--- config.mk ---
export PLATFORM = ihp-sg13g2
export DESIGN_NAME = fir_mac_sequencer
export DESIGN_NICKNAME = d
export VERILOG_FILES = /design/src/rtl/fir_mac_sequencer.sv
export SDC_FILE = /design/constraint.sdc
export NUM_CORES = 1
export LEC_CHECK = 0
export ABC_AREA = 1
export BUFFER_PORTS_ARGS = -buffer_cell sg13g2_buf_2
export CAP_MARGIN = 20
export CORE_AREA = 17 17 80 83
export DETAILED_ROUTE_END_ITERATION = 6
export DIE_AREA = 0 0 97 100
export SLEW_MARGIN = 20
export SYNTH_ARGS = -nofsm -noshare
export SYNTH_HDL_FRONTEND = slang
export SYNTH_SLANG_ARGS = --single-unit
--- constraint.sdc ---
create_clock -name clk -period 0.8 [get_ports clk]
set_input_delay 0.16 -clock clk [delete_from_list [all_inputs] [get_ports clk]]
set_output_delay 0.16 -clock clk [all_outputs]
set_load 0.05 [all_outputs]
--- src/rtl/fir_mac_sequencer.sv ---
// Control sequencer for a shared serial multiply-accumulate FIR datapath:
// sample handshake, tap walk, pipeline-aligned accumulate and result handoff.
module fir_mac_sequencer #(
   parameter  int NTAPS    = 21,
   parameter  int PIPE_LAT = 2,
   localparam int SEL_W    = $clog2(NTAPS)
) (
   input  logic             clk,
   input  logic             rst,
   input  logic             in_valid,
   output logic             in_ready,
   output logic             shift_en,
   output logic             acc_clr,
   output logic [SEL_W-1:0] tap_sel,
   output logic             tap_vld,
   output logic             acc_en,
   output logic             out_load,
   output logic             out_valid,
   input  logic             out_ready,
   output logic             busy
);

   localparam int DRN_W = (PIPE_LAT > 1) ? $clog2(PIPE_LAT) : 1;

   typedef enum logic [1:0] {
      IDLE  = 2'd0,
      MAC   = 2'd1,
      DRAIN = 2'd2,
      LOAD  = 2'd3
   } state_t;

   state_t           state_r;
   state_t           state_nxt_s;
   logic [SEL_W-1:0] tap_sel_r;
   logic [DRN_W-1:0] drn_cnt_r;
   logic             out_valid_r;
   logic             accept_s;
   logic             tap_last_s;
   logic             drn_last_s;

   // Handshake decode and next-state selection
   always_comb begin
      state_nxt_s = state_r;
      tap_last_s  = (tap_sel_r == SEL_W'(NTAPS - 1));
      drn_last_s  = (drn_cnt_r == DRN_W'(PIPE_LAT - 1));
      accept_s    = 1'b0;
      case (state_r)
         IDLE: begin
            accept_s = in_valid & (~out_valid_r | out_ready);
            if (accept_s) begin
               state_nxt_s = MAC;
            end else begin
               state_nxt_s = IDLE;
            end
         end
         MAC: begin
            if (tap_last_s) begin
               state_nxt_s = (PIPE_LAT > 0) ? DRAIN : LOAD;
            end else begin
               state_nxt_s = MAC;
            end
         end
         DRAIN: begin
            if (drn_last_s) begin
               state_nxt_s = LOAD;
            end else begin
               state_nxt_s = DRAIN;
            end
         end
         LOAD:    state_nxt_s = IDLE;
         default: state_nxt_s = IDLE;
      endcase
   end

   // State register
   always_ff @(posedge clk or negedge rst) begin
      if (!rst) begin
         state_r <= IDLE;
      end else begin
         state_r <= state_nxt_s;
      end
   end

   // Tap and drain counters; both rest at zero outside their own state
   always_ff @(posedge clk or negedge rst) begin
      if (!rst) begin
         tap_sel_r <= {SEL_W{1'b0}};
         drn_cnt_r <= {DRN_W{1'b0}};
      end else begin
         if (state_r == MAC && !tap_last_s) begin
            tap_sel_r <= tap_sel_r + SEL_W'(1);
         end else begin
            tap_sel_r <= {SEL_W{1'b0}};
         end
         if (state_r == DRAIN && !drn_last_s) begin
            drn_cnt_r <= drn_cnt_r + DRN_W'(1);
         end else begin
            drn_cnt_r <= {DRN_W{1'b0}};
         end
      end
   end

   // Result flag: set by LOAD, cleared when downstream takes it
   always_ff @(posedge clk or negedge rst) begin
      if (!rst) begin
         out_valid_r <= 1'b0;
      end else if (state_r == LOAD) begin
         out_valid_r <= 1'b1;
      end else if (out_valid_r && out_ready) begin
         out_valid_r <= 1'b0;
      end else begin
         out_valid_r <= out_valid_r;
      end
   end

   // acc_en follows tap_vld through the mux/multiplier pipeline depth
   generate
      if (PIPE_LAT == 0) begin : g_no_pipe
         assign acc_en = tap_vld;
      end else begin : g_pipe
         logic [PIPE_LAT-1:0] acc_pipe_r;
         // Delay line for the accumulate enable
         always_ff @(posedge clk or negedge rst) begin
            if (!rst) begin
               acc_pipe_r <= {PIPE_LAT{1'b0}};
            end else begin
               acc_pipe_r[0] <= tap_vld;
               for (int i = 1; i < PIPE_LAT; i++) begin
                  acc_pipe_r[i] <= acc_pipe_r[i-1];
               end
            end
         end
         assign acc_en = acc_pipe_r[PIPE_LAT-1];
      end
   endgenerate

   assign in_ready  = (state_r == IDLE) & (~out_valid_r | out_ready);
   assign shift_en  = accept_s;
   assign acc_clr   = accept_s;
   assign tap_sel   = tap_sel_r;
   assign tap_vld   = (state_r == MAC);
   assign out_load  = (state_r == LOAD);
   assign out_valid = out_valid_r;
   assign busy      = (state_r != IDLE);

endmodule
### After elaboration in Yosys (flattened, before gate mapping)

Index checks and enable logic that the tools add are counted.

* logic and storage cells: 32
* bits in registers: 11
* output and inout port bits: 13
* input bits: 4

* mux-type cells: 9
* reduce and logical (&&, ||, !) cells: 8
* $add $sub $neg: 2
* bitwise operators: 4
* equal/unequal tests: 4

Operators by type and width (number)
* $pmux W2 S4: 1
* $mux W1: 6
* $add A5 B1 Y5 const B: 1
* $eq A5 B5 Y1 const B: 1
* $mux W5: 1
* $eq A2 B2 Y1 const B: 2
* $reduce_bool A2 Y1: 2
* $logic_and A1 B1 Y1: 3
* $and A1 B1 Y1: 2
* $eq A2 B1 Y1 const B: 1
* $logic_not A1 Y1: 2
* $logic_not A2 Y1: 1
* $mux W2: 1
* $add A1 B1 Y1 const B: 1
* $not A1 Y1: 1
* $or A1 B1 Y1: 1

### Longest topological paths before layout

Gate-level depths: netlist (run 1).

* depth after elaboration: 5
* mapped depth: 6
* depth with buffers taken out: 6

### Worst setup path before layout (run 1)

OpenSTA, ideal clock, no wires.

* path type: register to output
* start point: register state_r[1]
* end point: output port shift_en
* stages on the path, launching flop included: 5
* buffers on the path: 1
* required time: 0.640 ns
* slack: -0.408 ns
* arrival time: 1.048 ns
* cell sequence: dfrbpq_1 > inv_1 > nand2_2 > nor3_2 > buf_1

* word-level cells in the longest chain between the ends: 2

RTL lines
* start, declared: line 32 `state_t state_r;`
* start signal, assigned: line 80 `state_r <= state_nxt_s;`
* $logic_not A2 Y1: line 47 `case (state_r)`
* $mux W1: line 47
* end, declared: line 12 `output logic shift_en,`

No other way between the ends.

### Worst setup path after layout (run 1)

* start point: register out_valid_r, in the netlist out_valid
* end point: output port acc_clr

* word-level cells in the longest chain between the ends: 4

RTL lines
* start, declared: line 36 `logic out_valid_r;`
* start signal, assigned: line 112 `out_valid_r <= out_valid_r;`
* $not A1 Y1: line 49 `accept_s = in_valid & (~out_valid_r | out_ready);`
* $or A1 B1 Y1: line 49
* $and A1 B1 Y1: line 49
* $mux W1: line 47
* end, declared: line 13 `output logic acc_clr,`

No other way between the ends.

==> impl_metrics.ini, run 1 <==
[run_status]
status = complete, but fails checks
violations = setup timing

[pwr]
powerDensity_nw_per_um2 = 1750
ir_worst_vdd_v = 0.00771
power.total_w = 0.00241
leakage_nw = 159

[worst_setup_path]
r2r_end = tap_sel[4]$_DFF_PN0_
crit_path_cell_trace = inv_2, nor2_2, nor3_2, buf_8
end_kind = primary output
cpPeakStageDelay_ps = 200
cp_max_fo = 3
reg2reg_depth = 6
crit_cells = 4
arrival_ps = 750
reg2reg_slack_ps = -50
critPathSlowestCell = dfrbpq_2
crit_buf_inv = 2
worstPathRequired_ps = 640
crit_family = simple AND/OR/NAND/NOR gates
path_class = register to primary output
rr_startpoint = state_r[0]$_DFF_PN0_
worstSetupStartpointType = register

[synth]
yosys-top-cells-area = dfrbpq_1, nor2_2, nand2_1, nor2b_2, inv_1
avgSynthCellArea_um2 = 17.7
synthCells = 51
synth-seq-cells = 11
syn_nets = 55
ys_seq_area_share_pct = 59.6
synth_top_area_share_pct = 59.6
yosysWarningCount = 1
synth_largest_area_cell = dfrbpq_1
syn_area_um2 = 904
netlist-cell-type-count = 18

[flow_run]
maxCapViolCount = 0

[sta]
finalCriticalPeriod_ps = 908
fin_ws_ps = -108
slew_headroom_pct = 93.1
setup_viol = 11
rsz0062_at_grt = true
worst_pin_slew_ps = 172
max_freq_mhz = 1100
clock_skew_ps = 3.57
hold_viol = 0
fin_hold_ws_ps = 146
fin_crit_sh_pct = 114
drv_fanout = 0
drv_slew = 0

[clock_tree]
cts_sinks = 11
cts_tree = done
clock_latency_ps = 160
htreeDepth = 1
cts_buffers = 3
root_buffer = buf_2
path_clk_slew_ps = 60
clk_path_buf_depth = 2

[global_route]
grt_pass1_vias = 442
antenna_found_initial = 0
grt_overflow = 0
grt_pass1_wl_um = 2760
grt_max_degree = 8
grt_usage_pct = 2.75

[detailed_routing]
wl_per_cell_um = 18.3
first_iter_violations = 11
vias_per_cell = 4.55
via_count = 391
wl_um = 1580
drc = 0
first_pass_iters = 2
ant_nets = 0

[cells_and_area]
area_delta_synth_final_pct = 52.4
final_nets = 91
n_antenna_cell = 0
fill_cells = 252
drive_above_1_share_pct = 60.5

[worst_hold_path]
min_path_type = primary input to register
min_from = out_ready
whs_endpoint = out_valid$_DFFE_PN0P_
min_path_cells = 2

[die]
core-area_um2 = 3770
fp.dieH_um = 100
die-area_um2 = 9700
rows = 16
pin_count = 17
start_util_pct = 23.9
taps = 0
die_w_um = 97

[placement]
hpwl_um = 1230
numPortBuffers = 16
gp_congestion = 0.454
cells in the final DEF (no fill, tap or decap), types with 2 or more instances in the layout:
cell type   n
nor2_2      8
nor2b_2     4
buf_2      16
nand2_2     5
inv_4       3
dfrbpq_2    4
buf_8       9
nand2_1     4
nand3_1     2
dfrbpq_1    7
buf_1      10
inv_2       2
inv_1       4
synth_stat cells (all sizes together):
cell,count
a21o,1
xor2,1
nor2b,5
inv,8
nor2,9
buf,1
o21ai,1
dfrbpq,11
xnor2,1
nor3,2
nand2,9
nand3,2
cells by family (layout without fill, tap and decap cells):
kind of cell	after synthesis	after routing	synth area share, %
and+or+nand+nor	27	27	28.3
AOI/OAI and AO/OA	2	2	2.41
xor gates and xnor gates	2	2	3.21
buffers and inverters	9	44	6.43
DFF	11	11	59.6
area by class of cell:
| type | instances | area (um2) | area share (%) |
|---|---|---|---|
| sequential | 11 | 546 | 39.7 |
| clock inverter | 1 | 5.44 | 0.395 |
| inverter | 8 | 63.5 | 4.61 |
| timing repair buffer | 32 | 403 | 29.2 |
| multi-input combinational | 31 | 332 | 24.1 |
| clock buffer | 3 | 27.2 | 1.98 |
repair_timing:
item / in CTS / in global routing
setup buffers: 14 / 3
hold buffers: 0 / 0
pin swaps: 3 / 2
gates resized for setup: 14 / 18
endpoints found under the setup margin: 6 / 15
report_power, final:
part,total [W],switching [W],internal [W]
clock,0.000192,0.000113,0.0000787
combinational,0.00115,0.000611,0.000535
sequential,0.00107,0.0000987,0.000971
worst max path at each step:
stage | to | startpoint
after floorplan | shift_en | state_r[1]$_DFF_PN0_
after global placement | acc_clr | state_r[1]$_DFF_PN0_
after detailed placement | acc_clr | state_r[0]$_DFF_PN0_
after CTS | acc_clr | out_valid$_DFFE_PN0P_
after global routing | acc_clr | state_r[0]$_DFF_PN0_
final | acc_clr | out_valid$_DFFE_PN0P_
sequential cells by signal, indices dropped and copies added, names as in the netlist:
name,cells
tap_sel,5
g_pipe.acc_pipe_r,2
state_r,2
drn_cnt_r,1
out_valid,1
routing by layer:
metal	track usage [%]	vias up	routed length, um
Metal1	-	232	-
Metal2	6.55	159	792
Metal3	4.71	0	783
Metal4	0	0	0
Metal5	0	-	0
per-stage QoR:
step	util [%]	area, um2	TNS [ps]	setup slack [ps]	instances
after floorplan	-	927	-892	-316	51
after global placement	28.2	1070	0	73.5	68
after detailed placement	28.2	1070	0	44.6	68
after CTS	34.0	1280	-440	-114	86
after global routing	36.5	1380	-1300	-171	86
final	36.5	1380	-543	-108	86
(Power assumes the default switching activity.)
==> inputs of run 2 (changes only) <==
--- a/config.mk
+++ b/config.mk
@@ -5,7 +5,7 @@
 export SDC_FILE = /design/constraint.sdc
 export NUM_CORES = 1
 export LEC_CHECK = 0
-export ABC_AREA = 1
+export ABC_CLOCK_PERIOD_IN_PS = 800
 export BUFFER_PORTS_ARGS = -buffer_cell sg13g2_buf_2
 export CAP_MARGIN = 20
 export CORE_AREA = 17 17 80 83
==> impl_metrics.ini, run 2 <==
[run_status]
status = complete, but fails checks
violations = setup timing

[placement]
gp_congestion = 0.436
hpwl_um = 1320
placed_area_um2 = 1100
pre_cts_ws_ps = -0.435
dp_cells = 69
numPortBuffers = 16

[synth]
synthCells = 47
syn_nets = 51
netlist-cell-type-count = 20
syn_area_um2 = 891
synth_largest_area_cell = dfrbpq_1
avgSynthCellArea_um2 = 19.0
yosys-top-cells-area = dfrbpq_1, nor2_1, o21ai_1, xnor2_1, nand2b_1
synth_common_cells = dfrbpq_1, nor2_1, o21ai_1
synth_top_area_share_pct = 60.5
yosysWarningCount = 1
synth-seq-cells = 11
ys.flop_type = dfrbpq_1
ys_seq_area_share_pct = 60.5
yosysMostFrequentCell = dfrbpq_1

[worst_setup_path]
worstPathRequired_ps = 640
arrival_ps = 830
rr_startpoint = state_r[1]$_DFF_PN0_
end_kind = primary output
worstSetupStartpointType = register
path_class = register to primary output
r2r_end = state_r[0]$_DFF_PN0_
reg2reg_depth = 7
cp_max_fo = 2
reg2reg_slack_ps = -70

[sta]
max_freq_mhz = 1020
hold_viol = 0
drv_slew = 0
drv_fanout = 0
finalCriticalPeriod_ps = 985
setup_viol = 10
rsz0062_at_grt = true
fin_hold_ws_ps = 205
clock_skew_ps = 0.142
fin_ws_ps = -185
slew_headroom_pct = 93.2
worst_pin_slew_ps = 170
fin_crit_sh_pct = 123

[die]
core-area_um2 = 3770
die-area_um2 = 9700
fp.dieH_um = 100
die_w_um = 97
taps = 0
rows = 16
start_util_pct = 23.6
pin_count = 17

[global_route]
grt_usage_pct = 2.71
grt_overflow = 0
grt_max_degree = 8
grt_pass1_wl_um = 2820
antenna_found_initial = 0
grt_pass1_vias = 453

[detailed_routing]
first_iter_violations = 44
wl_per_cell_um = 24.5
wl_um = 1910
first_pass_iters = 3
wl_metal2_um = 1260
via_count = 433
vias_per_cell = 5.55
drc = 0
wl_metal3_um = 610
wl_metal4_um = 42
ant_nets = 0

[cells_and_area]
stdcell_area_um2 = 1330
mostFrequentLayoutCells = buf_2, buf_8, dfrbpq_1, buf_1, dfrbpq_2
final_nets = 83
drive_above_1_share_pct = 50.0
area_delta_synth_final_pct = 49.5
final_common_cell = buf_2
n_antenna_cell = 0
fin_cells = 78
largest_reg_flops = 5

[flow_run]
maxCapViolCount = 0

[worst_hold_path]
min_path_cells = 0
min_from = g_pipe.acc_pipe_r[0]$_DFF_PN0_
whs_endpoint = g_pipe.acc_pipe_r[1]$_DFF_PN0_
min_path_type = register to register

[clock_tree]
clock_latency_ps = 160
cts_buffers = 3
cts_tree = done
clk_path_buf_depth = 2
cts_sinks = 11
path_clk_slew_ps = 60
root_buffer = buf_2
htreeDepth = 1

[pwr]
power.total_w = 0.00210
ir_worst_vdd_v = 0.00760
powerDensity_nw_per_um2 = 1580
leakage_nw = 163
[run 2: cell count changes after synthesis, moves of 2 or more]
cell | previous run | this run
and2_1 | 0 | 2
nor2_2 | 5 | 0
nor2_1 | 4 | 6
nand2b_1 | 0 | 3
inv_1 | 6 | 1
nand2_2 | 2 | 0
nand2_1 | 7 | 2
o21ai_1 | 1 | 4
nor2b_2 | 3 | 0
[run 2: layer usage]
| metal | vias up | GRT usage (%) | share of wire (%) |
|---|---|---|---|
| Metal1 | 225 | - | - |
| Metal2 | 196 | 8.42 | 66 |
| Metal3 | 12 | 3.23 | 32 |
| Metal4 | 0 | 0 | 2.2 |
| Metal5 | - | 0 | 0 |
[run 2: how the worst max path moves through the flow]
stage | startpoint | slack [ps] | endpoint
2_1_floorplan | state_r[1]$_DFF_PN0_ | -360 | shift_en
3_3_place_gp | out_ready | 20 | acc_clr
3_5_place_dp | out_ready | -0.4 | shift_en
4_1_cts | state_r[1]$_DFF_PN0_ | -140 | shift_en
5_1_grt | state_r[1]$_DFF_PN0_ | -220 | acc_clr
6_report | state_r[0]$_DFF_PN0_ | -190 | acc_clr
[run 2: critical path, cell delays in order, from the launching register on]
cell,delay [ps]
dfrbpq_2,200
or2_2,150
nor2b_2,80
and2_2,150
buf_8,100
[run 2: logic make-up after synthesis]
logic type	share of synthesized area (%)
AND/OR/NAND/NOR	26.7
XOR/XNOR	4.89
buffers and inverters	2.65
flip-flops	60.5
AO/OA/AOI/OAI	5.29
[run 2: what timing repair did]
item	4_1_cts	5_1_grt
gates resized for setup	16	12
setup endpoints to repair	7	15
pin swaps	2	4
setup buffers	4	4
hold buffers	0	0
[run 2: report_power, final]
part	switching, W	total [W]	internal [W]
Sequential	0.0000973	0.00105	0.000951
Combinational	0.000508	0.000866	0.000358
Clock	0.000110	0.000189	0.0000786
Total	0.000715	0.00210	0.00139
[run 2: final cells by class]
cell class / count / area [um2]
Sequential cell: 11 / 548
Clock buffer: 3 / 27.2
Multi-Input combinational cell: 33 / 343
Fill cell: 241 / 2440
Inverter: 2 / 16.3
Timing Repair Buffer: 28 / 392
Clock inverter: 1 / 5.44
[run 2: metrics by stage]
| stage | setup TNS [ps] | utilization [%] |
|---|---|---|
| floorplan | -603 | - |
| global placement | 0 | 29.1 |
| detailed placement | -0.435 | 29.1 |
| CTS | -683 | 34.0 |
| global route | -1490 | 35.3 |
| finish | -972 | 35.3 |
==> inputs of run 3 (changes only) <==
--- a/config.mk
+++ b/config.mk
@@ -11,6 +11,7 @@
 export CORE_AREA = 17 17 80 83
 export DETAILED_ROUTE_END_ITERATION = 6
 export DIE_AREA = 0 0 97 100
+export PLACE_DENSITY = 0.54
 export SLEW_MARGIN = 20
 export SYNTH_ARGS = -nofsm -noshare
 export SYNTH_HDL_FRONTEND = slang
==> impl_metrics.ini, run 3 (synthesis results as in run 2) <==
[flow_run]
maxCapViolCount = 0

[cells_and_area]
mostFrequentLayoutCells = buf_2, buf_8, dfrbpq_1, buf_1
final_common_cell = buf_2
fill_cells = 248
n_antenna_cell = 0
largest_reg_flops = 5
drive_above_1_share_pct = 47.4
area_delta_synth_final_pct = 49.9
final_nets = 83

[worst_setup_path]
reg2reg_depth = 7
startpoint = state_r[1]$_DFF_PN0_
reg2reg_slack_ps = -90
path_class = register to primary output
end_kind = primary output
rr_startpoint = state_r[1]$_DFF_PN0_
cpPeakStageDelay_ps = 200
crit_family = simple AND/OR/NAND/NOR gates
crit_buf_inv = 1
critPathSlowestCell = dfrbpq_2
crit_cells = 4
worstPathRequired_ps = 640
crit_path_cell_trace = or2_2, nor2b_2, and2_2, buf_8
worstSetupStartpointType = register
r2r_end = tap_sel[4]$_DFF_PN0_
cp_max_fo = 2
crit_end = acc_clr
arrival_ps = 800

[sta]
worst_pin_slew_ps = 180
setup_viol = 10
fin_crit_sh_pct = 120
setup_tns_ps = -894
finalCriticalPeriod_ps = 958
drv_slew = 0
rsz0062_at_grt = true
clock_skew_ps = 1.56
drv_fanout = 0
hold_viol = 0
max_freq_mhz = 1040
slew_headroom_pct = 92.8
fin_ws_ps = -158
fin_hold_ws_ps = 203

[pwr]
powerDensity_nw_per_um2 = 1570
leakage_nw = 162
ir_worst_vdd_v = 0.00466

[run_status]
violations = setup timing
status = complete, but fails checks

[placement]
gp_congestion = 0.436
hpwl_um = 1260
numPortBuffers = 16

[die]
die_w_um = 97
start_util_pct = 23.6
core-area_um2 = 3770
fp.dieH_um = 100
taps = 0
die-area_um2 = 9700
rows = 16
pin_count = 17

[clock_tree]
clock_latency_ps = 160
cts_sinks = 11
htreeDepth = 1
cts_tree = done
path_clk_slew_ps = 60
cts_buffers = 3
clk_path_buf_depth = 2
root_buffer = buf_2

[detailed_routing]
wl_per_cell_um = 22.0
first_iter_violations = 22
first_pass_iters = 2
vias_per_cell = 5.36
drc = 0
wl_metal2_um = 1020
ant_nets = 0
wl_metal3_um = 688
wl_metal4_um = 11
via_count = 418
wl_um = 1720

[global_route]
grt_pass1_vias = 436
grt_util_metal2_pct = 7.73
grt_overflow = 0
use_metal4_pct = 0
grt_max_degree = 8
metal3_usage_pct = 3.80
grt_pass1_wl_um = 2760
antenna_found_initial = 0
grt_usage_pct = 2.73
top_usage_layer = Metal2

[worst_hold_path]
min_path_type = primary input to asynchronous set/reset pin
-- run 3: changes by cell type in the layout (fill, tap and decap cells not counted) --
cell | before | now
and2_1 | 0 | 1
nor2_2 | 2 | 1
buf_4 | 2 | 1
buf_8 | 7 | 8
nor2_1 | 4 | 5
and2_2 | 2 | 1
-- run 3: repair_timing --
action | 4_1_cts | 5_1_grt
endpoints found under the setup margin | 6 | 14
resized for setup | 14 | 10
pin swaps | 2 | 1
setup buffers | 4 | 4
endpoints found under the hold margin | 0 | 0
hold buffers | 0 | 0
-- run 3: area by class of cell --
class                      count  area [um2]  share of cell area (%)
clock buffer                   3        27.2                    2.04
clock inverter                 1        5.44                   0.408
inverter                       2        16.3                    1.22
multi-input combinational     33         337                    25.3
sequential                    11         548                    41.0
timing repair buffer          28         401                    30.0
-- run 3: power by group --
| group | switching, W | internal [W] |
|---|---|---|
| clock | 0.000108 | 0.0000785 |
| sequential | 0.0000913 | 0.000951 |
| combinational | 0.000504 | 0.000362 |
| total | 0.000703 | 0.00139 |
-- run 3: how the worst min path moves through the flow --
stage,endpoint,slack (ps),cells after the start
detailed placement,g_pipe.acc_pipe_r[1]$_DFF_PN0_,190,0
finish,tap_sel[2]$_DFF_PN0_,200,1
global placement,g_pipe.acc_pipe_r[1]$_DFF_PN0_,190,0
global route,out_valid$_DFFE_PN0P_,190,1
CTS,tap_sel[2]$_DFF_PN0_,200,1
floorplan,g_pipe.acc_pipe_r[1]$_DFF_PN0_,180,0
-- run 3: metal layers --
| layer | vias up | share of wire [%] |
|---|---|---|
| Metal1 | 224 | - |
| Metal5 | - | 0 |
| Metal3 | 4 | 40 |
| Metal2 | 190 | 59 |
| Metal4 | 0 | 0.64 |
-- run 3: metrics by stage --
stage | instance area, um2 | util (%) | total power, W | instances | setup WS, ps
2_1_floorplan | 922 | - | 0.00155 | 47 | -364
5_1_grt | 1340 | 35.4 | 0.00221 | 78 | -223
3_3_place_gp | 1100 | 29.1 | 0.00177 | 69 | 8.24
3_5_place_dp | 1100 | 29.1 | 0.00177 | 69 | 0.526
4_1_cts | 1280 | 33.8 | 0.00205 | 77 | -135
6_report | 1340 | 35.4 | 0.00209 | 78 | -158
